[config.mk]
export PLATFORM = asap7
export DESIGN_NAME = example1_and_gate
export DESIGN_NICKNAME = d
export VERILOG_FILES = /design/src/rtl/example1_and_gate.sv
export SDC_FILE = /design/constraint.sdc
export NUM_CORES = 1
export LEC_CHECK = 0
export BUFFER_PORTS_ARGS = -buffer_cell BUFx2_ASAP7_75t_R
export CAP_MARGIN = 20
export CORE_AREA = 1.2 1.2 5.3 5.5
export CORNER = TC
export DETAILED_ROUTE_END_ITERATION = 12
export DIE_AREA = 0 0 6.5 6.7
export SYNTH_ARGS = -nofsm -noshare
export SYNTH_HDL_FRONTEND = slang
export SYNTH_SLANG_ARGS = --single-unit
[constraint.sdc]
# times in ps, capacitances in fF
create_clock -name system_clock -period 215 [get_ports system_clock]
set_clock_uncertainty 5 [all_clocks]
set_input_delay 43 -clock system_clock [delete_from_list [all_inputs] [get_ports system_clock]]
set_output_delay 43 -clock system_clock [all_outputs]
set_load 2 [all_outputs]
[src/rtl/example1_and_gate.sv]
// Registered bitwise AND of two operand buses: one combinational AND stage
// feeding a single output register, cleared asynchronously by an active-low reset.
module example1_and_gate #(
  parameter int DATA_WIDTH = 8
) (
  input  logic                  system_clock,
  input  logic                  system_rst_n,
  input  logic [DATA_WIDTH-1:0] first_data_in,
  input  logic [DATA_WIDTH-1:0] second_data_in,
  output logic [DATA_WIDTH-1:0] data_out_and_gate
);

  logic [DATA_WIDTH-1:0] and_d;
  logic [DATA_WIDTH-1:0] and_q;

  // There is no enable or handshake: a fresh result is captured on every edge.
  always_comb begin
    and_d = first_data_in & second_data_in;
  end

  always_ff @(posedge system_clock or negedge system_rst_n) begin
    if (!system_rst_n) begin
      and_q <= '0;
    end else begin
      and_q <= and_d;
    end
  end

  assign data_out_and_gate = and_q;

endmodule

==> results of run 1 <==
==> power by group through the flow <==
stage	sequential, mW	combinational, mW	clock [mW]
after detailed placement	0.0343	0.0170	0
after global routing	0.0337	0.0181	0.0301
after global placement	0.0343	0.0168	0
after floorplan	0.0342	0.00742	0
after CTS	0.0336	0.0173	0.0277
final	0.0336	0.0171	0.0272
==> cell usage in the layout, fill, tap and decap left out <==
cell type	n
DFFASRHQNx1	8
INVx1	8
AND2x4	8
TIEHIx1	8
BUFx2	29
==> final timing paths <==
| kind | cells after the start | endpoint | start |
|---|---|---|---|
| max | 2 | data_out_and_gate[5] | data_out_and_gate[5]$_DFF_PN0_ |
| min | 2 | data_out_and_gate[2]$_DFF_PN0_ | system_rst_n |
| max in group asynchronous | 2 | data_out_and_gate[1]$_DFF_PN0_ | system_rst_n |
| min in group system_clock | 2 | data_out_and_gate[3]$_DFF_PN0_ | second_data_in[3] |
==> synth_stat cells <==
| master | number | area [um^2] |
|---|---|---|
| AND2x4 | 8 | 1.17 |
| INVx1 | 8 | 0.350 |
| DFFASRHQNx1 | 8 | 3.03 |
| TIEHIx1 | 1 | 0.0437 |
==> stage by stage <==
stage	worst slack [ps]	area, um^2	utilization (%)
after global routing	36.2	7.89	48.1
after global placement	83.8	7.60	46.3
after CTS	41.8	7.89	48.1
after floorplan	99.6	4.90	-
after detailed placement	82.9	7.60	46.3
final	43.0	7.89	48.1
==> cells by family (layout without fill, tap and decap cells) <==
group,after synthesis,count (layout),share of synthesized area [%]
buffers and inverters,8,37,7.62
other,1,8,0.952
and+or+nand+nor,8,8,25.4
DFF,8,8,66.0
==> layer usage <==
layer / part of all wire (%) / vias up / GRT usage [%]
M6: 0 / 0 / 0
M5: 17 / 0 / 3.70
M3: 48 / 31 / 5.11
M4: 10 / 21 / 1.16
M1: - / 130 / -
M7: 0 / - / 0
M2: 24 / 146 / 3.82
==> cell type report <==
class / count / area [um^2] / share of cell area, %
Multi-Input combinational cell: 8 / 1.17 / 14.8
Inverter: 8 / 0.350 / 4.44
Tie cell: 8 / 0.350 / 4.44
Tap cell: 30 / 0.875 / 11.1
Clock buffer: 3 / 0.219 / 2.77
Sequential cell: 8 / 3.03 / 38.4
Timing Repair Buffer: 26 / 1.90 / 24.0
==> PnR_summary.wiki, run 1 <==
{| class="wikitable"
! Metric !! Value
|-
| Post-CTS setup buffer count || 0
|-
| CP Data Required Time || between 150 and 200 ps
|-
| Die width || 6.50 um
|-
| Final worst path period need || between 150 and 200 ps
|-
| Count of antenna diodes in the layout || 0
|-
| Endpoints failing setup || 0
|-
| Number of cells upsized or downsized after cts || 0
|-
| Cell family with the largest share of critical-path delay || flip-flops
|-
| Routed length on M4 || 9 um
|-
| WL M2 || 21 um
|-
| Total die area || between 40 and 50 um^2
|-
| Post-route antenna net violation count || 0
|-
| Data arrival at the endpoint of the critical path || 124 ps
|-
| Number of placement rows || 15
|-
| Sequential group share of total power || 43.2%
|-
| Final Hold Fails || 0
|-
| Fraction of final layout cells sized beyond drive strength 1 || 60.7%
|-
| HP Class || input port to async pin
|-
| Sequential-to-total area share from yosys stat || 66.0%
|-
| Worst-path fanout max || 1
|-
| Fraction of power spent switching nets || 26.4%
|-
| Total CTS buffers || 3
|-
| Max_cap viols || 0
|-
| Setup TNS Final || 0 ps
|-
| Overall power || 0.0779 mW
|-
| Total number of H-tree levels || 1
|-
| Yosys reg bits || 8
|-
| M3 WL post-DR || between 40 and 50 um
|-
| Number of detailed-routing iterations run before antenna repair || 1
|-
| Final HPWL DP || approximately 80 um
|-
| Avg WL per Cell || ~0.95 um
|-
| Via count of the first global-routing pass || 340
|-
| Final period util || 80.0%
|-
| Root buffer cell || BUFx2
|-
| Wire length after detailed routing || 86 um
|-
| Number of top-level pins || 26
|-
| Clock tree from TritonCTS || done
|-
| Synthesis Warnings || 1
|-
| Clk sink count || 8
|-
| Cell breakdown of the critical path || INVx1 > BUFx2
|-
| Gr ovfl total || 0
|-
| Syn_area_per_cell || 0.184 um^2
|-
| Number of slew-limit violations in the final report || 0
|-
| Flip-flop count of the largest register after layout || 8
|-
| Net Sw Power || roughly 0.02 mW
|-
| Crit-path max cell delay || roughly 56 ps
|-
| Int Power || 0.0574 mW
|-
| Worst slew slack as a fraction of its limit || 89.0%
|-
| Largest net degree at the start of global routing || 9
|-
| Category of the most critical setup path || flop to output port
|-
| Hold Worst Slack || 13.0 ps
|-
| Core Area || 16.4 um^2
|-
| Height of the die || 6.70 um
|-
| Initial standard-cell utilization of the core || 28.0%
|-
| Residual DRC count || 0
|-
| Vias after detailed routing || about 330
|-
| Element type at the critical path end || output port
|-
| Worst path buffer plus inverter count || 2
|-
| Fin nets || between 80 and 90
|-
| Ratio of total power to cell area || 9880 nW/um^2
|-
| Outcome || finished clean
|-
| Clock edge transition at the registers on the reported setup and hold paths || ~14 ps
|-
| Static leakage || just over 5 nW
|-
| Overall routing resource usage || 2.72%
|-
| Post-cts hold buffer count || 1
|-
| Transition time at the pin with the least slew margin || between 30 and 40 ps
|-
| Critical path's slowest cell || DFFASRHQNx1
|-
| Number of cells in the design after placement || 87
|-
| Clock network fraction of design power || between 30% and 40%
|-
| Gp weighted congestion || 0.447
|-
| Fmax achieved || 5.81 GHz
|-
| Input/output buffers || 25
|-
| Number of buffers on the longest clock path || 2
|-
| Area added between synthesis and finish || 71.7%
|-
| Peak supply drop || 2460 uV
|-
| Final non-filler cell total || 91
|-
| Type of origin of the critical path || flop
|-
| Comb power frac || 21.9%
|-
| Synthesized cell area || between 4 and 5 um^2
|-
| Routed via count divided by cell count || 3.60
|-
| Number of instances in the synthesized netlist || 25
|-
| 1st-iter DRT viols || 0
|-
| Number of filler instances in the final layout || 91
|-
| Count of distinct cell types in the synthesized netlist || 4
|-
| Unrepaired setup endpoints after global routing || no
|-
| First-pass GRT wire length || roughly 140 um
|}
Power figures use the tool's default switching activity.
==> inputs of run 2 (changes only) <==
--- a/config.mk
+++ b/config.mk
@@ -5,6 +5,7 @@
 export SDC_FILE = /design/constraint.sdc
 export NUM_CORES = 1
 export LEC_CHECK = 0
+export ABC_AREA = 1
 export BUFFER_PORTS_ARGS = -buffer_cell BUFx2_ASAP7_75t_R
 export CAP_MARGIN = 20
 export CORE_AREA = 1.2 1.2 5.3 5.5
==> constraint.sdc (replaced) <==
# times in ps, capacitances in fF
create_clock -name system_clock -period 170 [get_ports system_clock]
set_clock_uncertainty 5 [all_clocks]
set_input_delay 34 -clock system_clock [delete_from_list [all_inputs] [get_ports system_clock]]
set_output_delay 34 -clock system_clock [all_outputs]
set_load 2 [all_outputs]
==> run 2 against run 1 <==
- worst hold slack worse by 9.5 ps
- global-route usage is 0.14 points lower
- via count is 1.8% lower
- critical path depth stayed put
- first-iteration DRC count stayed put
- setup slack worse by 35 ps
- non-clock buffer count stayed put
- count of clock-buffer cells in the layout stayed put
- total power is 27% higher
- utilization is 0.089 points higher
- highest routed layer unchanged
==> PnR_summary.wiki, run 2 (synthesized netlist as in run 1, its figures left out) <==
{| class="wikitable"
! Metric !! Value
|-
| Most common library cell in the layout ignoring fill and taps || BUFx2
|-
| Final period util || a little over nine tenths
|-
| Ratio of total power to cell area || about 13,000 nW/um^2
|-
| First-pass GRT wire length || 127 um
|-
| Static leakage || around 5.1 nW
|-
| Clock edge transition at the registers on the reported setup and hold paths || around 14 ps
|-
| Flip-flop count of the largest register after layout || 8
|-
| Gr ovfl total || 0
|-
| Final HPWL DP || a little under 80 um
|-
| Max_cap viols || 0
|-
| Highest-count cells in the layout ignoring fill and taps || BUFx2, INVx1, AND2x4, DFFASRHQNx1, TIEHIx1
|-
| Core Area || roughly 16 um^2
|-
| Total number of H-tree levels || 1
|-
| Overall routing resource usage || around 2.6%
|-
| Clock tree from TritonCTS || done
|-
| Residual DRC count || 0
|-
| Outcome || finished clean
|-
| Overall power || 0.0989 mW
|-
| Number of detailed-routing iterations run before antenna repair || 1
|-
| Number of placement rows || 15
|-
| Fraction of final layout cells sized beyond drive strength 1 || 60.7%
|-
| Largest net degree at the start of global routing || 9
|-
| Total CTS buffers || 3
|-
| CP Data Required Time || 131 ps
|-
| Endpoints failing setup || 0
|-
| Post-route antenna net violation count || 0
|-
| Number of slew-limit violations in the final report || 0
|-
| Hold Worst Slack || 3.49 ps
|-
| HP Class || input port to async pin
|-
| Transition time at the pin with the least slew margin || 33.2 ps
|-
| Input/output buffers || 25
|-
| Vias after detailed routing || about 320
|-
| Worst-path fanout max || 1
|-
| Unrepaired setup endpoints after global routing || no
|-
| Clk sink count || 8
|-
| Fmax achieved || 6.15 GHz
|-
| 1st-iter DRT viols || 0
|-
| Height of the die || between 6 and 7 um
|-
| Setup slack after placement || 48.0 ps
|-
| Worst slew slack as a fraction of its limit || between 80 and 90%
|-
| Number of top-level pins || 26
|-
| Wire length after detailed routing || 82 um
|-
| Type of origin of the critical path || flop
|-
| Root buffer cell || BUFx2
|-
| Avg WL per Cell || 0.901 um
|-
| Data arrival at the endpoint of the critical path || 124 ps
|-
| PnR worst setup slack || 7.49 ps
|-
| Number of buffers on the longest clock path || 2
|-
| Gp weighted congestion || 0.447
|-
| Category of the most critical setup path || flop to output port
|-
| Routed via count divided by cell count || 3.54
|-
| Via count of the first global-routing pass || roughly 330
|-
| Setup TNS Final || 0 ps
|-
| Initial standard-cell utilization of the core || about 28%
|-
| Element type at the critical path end || output port
|-
| Area added between synthesis and finish || 72.1%
|-
| Count of antenna diodes in the layout || 0
|-
| Final Hold Fails || 0
|-
| Final worst path period need || 163 ps
|-
| Peak supply drop || 2960 uV
|-
| End-of-flow core utilization || roughly half
|-
| Die width || 6.50 um
|-
| Total die area || about 44 um^2
|-
| Fin nets || between 80 and 90
|}
==> run 2: changes by cell type in the layout (fill, tap and decap cells not counted) <==
cell	previous run	this run
BUFx2	29	28
BUFx3	0	1
==> run 2: power by group <==
group / total (mW) / switching [mW] / internal (mW)
Clock: 0.0347 / 0.0167 / 0.0180
Combinational: 0.0217 / 0.00873 / 0.0130
Sequential: 0.0425 / 0.000762 / 0.0418
==> run 2: routing by layer <==
layer	wire length, um	global-route usage [%]	share of wire, %	vias up
M3	35	4.42	43	31
M6	0	0	0	0
M2	22	3.55	27	140
M1	-	-	-	130
M4	7	1.07	8.5	21
M5	17	4.22	21	0
M7	0	0	0	-
==> run 2: final timing paths <==
check / start / slack [ps] / to / cells after the start
setup / recovery: data_out_and_gate[4]$_DFF_PN0_ / 7 / data_out_and_gate[4] / 2
hold / removal: system_rst_n / 3 / data_out_and_gate[5]$_DFF_PN0_ / 2
min in group system_clock: second_data_in[7] / 10 / data_out_and_gate[7]$_DFF_PN0_ / 2
max in group asynchronous: system_rst_n / 143 / data_out_and_gate[7]$_DFF_PN0_ / 2
==> run 2: worst max-delay path, stage by stage, from the launching register on <==
cell and delay, ps:
DFFASRHQNx1 55, INVx1 11, BUFx2 21
==> run 2: cell type report <==
class / count / area, um^2
Clock buffer: 3 / 0.219
Multi-Input combinational cell: 8 / 1.17
Tap cell: 30 / 0.875
Timing Repair Buffer: 26 / 1.91
Tie cell: 8 / 0.350
Fill cell: 100 / 8.50
Inverter: 8 / 0.350
Sequential cell: 8 / 3.03
==> run 2: per-stage QoR <==
stage                     std cells  area [um^2]
after global routing             91         7.90
after floorplan                  32         4.90
final                            91         7.90
after global placement           87         7.60
after detailed placement         87         7.60
after CTS                        91         7.89
==> run 2: timing repair <==
item                       4_1_cts  5_1_grt
setup endpoints to repair        0        1
setup buffers                    0        0
resized for setup                0        1
hold endpoints to repair         8        0
hold buffers                     1        0
==> inputs of run 3 (changes only) <==
--- a/config.mk
+++ b/config.mk
@@ -8,10 +8,13 @@
 export ABC_AREA = 1
 export BUFFER_PORTS_ARGS = -buffer_cell BUFx2_ASAP7_75t_R
 export CAP_MARGIN = 20
+export CELL_PAD_IN_SITES_DETAIL_PLACEMENT = 0
+export CELL_PAD_IN_SITES_GLOBAL_PLACEMENT = 1
 export CORE_AREA = 1.2 1.2 5.3 5.5
 export CORNER = TC
 export DETAILED_ROUTE_END_ITERATION = 12
 export DIE_AREA = 0 0 6.5 6.7
+export PLACE_DENSITY_LB_ADDON = 0.1
 export SYNTH_ARGS = -nofsm -noshare
 export SYNTH_HDL_FRONTEND = slang
 export SYNTH_SLANG_ARGS = --single-unit
==> run 3 against run 2 <==
- utilization grew 0.089 points
- wire length increased by 2.4%
- worst hold slack lost 0.41 ps
- highest routed layer unchanged
- largest power group unchanged
- critical endpoint is now data_out_and_gate[5]
==> PnR_summary.wiki, run 3 (synthesized netlist as in run 1, its figures left out) <==
{| class="wikitable"
! Metric !! Value
|-
| Outcome || finished clean
|-
| Worst slew slack as a fraction of its limit || 88.9%
|-
| Unrepaired setup endpoints after global routing || yes
|-
| Fraction of final layout cells sized beyond drive strength 1 || approximately three fifths
|-
| Clk sink count || 8
|-
| Cell breakdown of the critical path || INVx1 > BUFx2
|-
| Clock edge transition at the registers on the reported setup and hold paths || 15 ps
|-
| Avg WL per Cell || 0.923 um
|-
| Transition time at the pin with the least slew margin || 35.6 ps
|-
| Final worst path period need || 163 ps
|-
| Total number of H-tree levels || 1
|-
| Residual DRC count || 0
|-
| Area added between synthesis and finish || 72.4%
|-
| Area after DPL || 7.60 um^2
|-
| Final Hold Fails || 0
|-
| Core Area || 16.4 um^2
|-
| Final period util || between 90% and 100%
|-
| Clock network fraction of design power || 35.7%
|-
| Fraction of power spent switching nets || 27.2%
|-
| Layout Cell Area excl Fill || around 7.9 um^2
|-
| Number of slew-limit violations in the final report || 0
|-
| Total die area || roughly 44 um^2
|-
| Net Sw Power || about 0.027 mW
|-
| Initial standard-cell utilization of the core || between 20 and 30%
|-
| Number of buffers on the longest clock path || 2
|-
| Worst-path fanout max || 1
|-
| Gr ovfl total || 0
|-
| Largest net degree at the start of global routing || 9
|-
| Int Power || 0.0728 mW
|-
| HP Class || input port to async pin
|-
| Data arrival at the endpoint of the critical path || 124 ps
|-
| Category of the most critical setup path || flop to output port
|-
| Endpoints failing setup || 0
|-
| Count of antenna diodes in the layout || 0
|-
| Most common library cell in the layout ignoring fill and taps || BUFx2
|-
| Height of the die || 6.70 um
|-
| Post-route antenna net violation count || 0
|-
| Overall power || about 0.1 mW
|-
| 1st-iter DRT viols || 1
|-
| Cell family with the largest share of critical-path delay || flip-flops
|-
| Final non-filler cell total || 91
|-
| Cell depth of the worst setup path || 2
|-
| Comb power frac || 21.8%
|-
| Peak supply drop || between 2000 and 2500 uV
|-
| Fin nets || 81
|-
| Routed via count divided by cell count || 3.54
|-
| Input/output buffers || 25
|-
| Sequential group share of total power || 42.5%
|-
| Flip-flop count of the largest register after layout || 8
|-
| Root buffer cell || BUFx2
|-
| Gp weighted congestion || ~0.48
|-
| Post-CTS setup buffer count || 0
|-
| Final HPWL DP || ~80 um
|-
| CP Data Required Time || 131 ps
|-
| Ratio of total power to cell area || 12,600 nW/um^2
|-
| Number of detailed-routing iterations run before antenna repair || 2
|-
| Number of top-level pins || 26
|-
| Vias after detailed routing || 322
|-
| Die width || 6.50 um
|-
| Via count of the first global-routing pass || roughly 370
|-
| Overall routing resource usage || under 10%
|-
| Worst path buffer plus inverter count || 2
|-
| Element type at the critical path end || output port
|-
| First-pass GRT wire length || between 100 and 150 um
|-
| Total CTS buffers || 3
|-
| Fmax achieved || 6.12 GHz
|-
| Static leakage || 5.19 nW
|-
| Wire length after detailed routing || 84 um
|-
| Type of origin of the critical path || flop
|-
| Max_cap viols || 0
|-
| Critical path's slowest cell || DFFASRHQNx1
|-
| Crit-path max cell delay || 56 ps
|-
| Highest-count cells in the layout ignoring fill and taps || BUFx2, INVx1, AND2x4, DFFASRHQNx1, TIEHIx1
|-
| Clock tree from TritonCTS || done
|-
| Number of placement rows || 15
|-
| Number of cells in the design after placement || slightly below 90
|}
## run 3: changes by cell type in the layout (fill, tap and decap cells not counted)
cell,previous run,this run
BUFx2,28,27
BUFx3,1,2
## run 3: layer usage
metal  vias up  wire length, um  GRT usage (%)
M4          18               14           2.91
M5           0               17           3.60
M7           -                0              0
M3          30               30           4.50
M1         130                -              -
M2         144               21           3.20
M6           0                0              0
## run 3: timing repair
item	4_1_cts	5_1_grt
hold buffers	1	0
endpoints found under the hold margin	8	0
endpoints found under the setup margin	0	2
resized for setup	0	2
## run 3: path summary, 6_finish.rpt
check,startpoint,end,slack (ps)
max,data_out_and_gate[5]$_DFF_PN0_,data_out_and_gate[5],7
min,system_rst_n,data_out_and_gate[3]$_DFF_PN0_,3
max in group asynchronous,system_rst_n,data_out_and_gate[1]$_DFF_PN0_,143
min in group system_clock,second_data_in[3],data_out_and_gate[3]$_DFF_PN0_,9
## run 3: stage by stage
step / TNS (ps) / hold WS, ps / utilization (%) / setup slack, ps
5_1_grt: -0.0989 / 1.42 / 48.3 / -0.0989
3_5_place_dp: 0 / 29.7 / 46.3 / 47.3
3_3_place_gp: 0 / 29.6 / 46.3 / 46.8
2_1_floorplan: 0 / 7.84 / - / 63.6
6_report: 0 / 3.08 / 48.3 / 6.67
4_1_cts: 0 / 2.75 / 48.1 / 4.22
## run 3: cell type report
cell class	count	area [um^2]
Tie cell	8	0.350
Clock buffer	3	0.219
Fill cell	103	8.49
Inverter	8	0.350
Tap cell	30	0.875
Timing Repair Buffer	26	1.92
Sequential cell	8	3.03
Multi-Input combinational cell	8	1.17
## run 3: power by group through the flow
stage	registers (mW)	clock network [mW]	logic (mW)
finish	0.0425	0.0357	0.0218
CTS	0.0425	0.0370	0.0218
floorplan	0.0433	0	0.00938
detailed placement	0.0433	0	0.0214
global route	0.0425	0.0402	0.0232
global placement	0.0433	0	0.0213
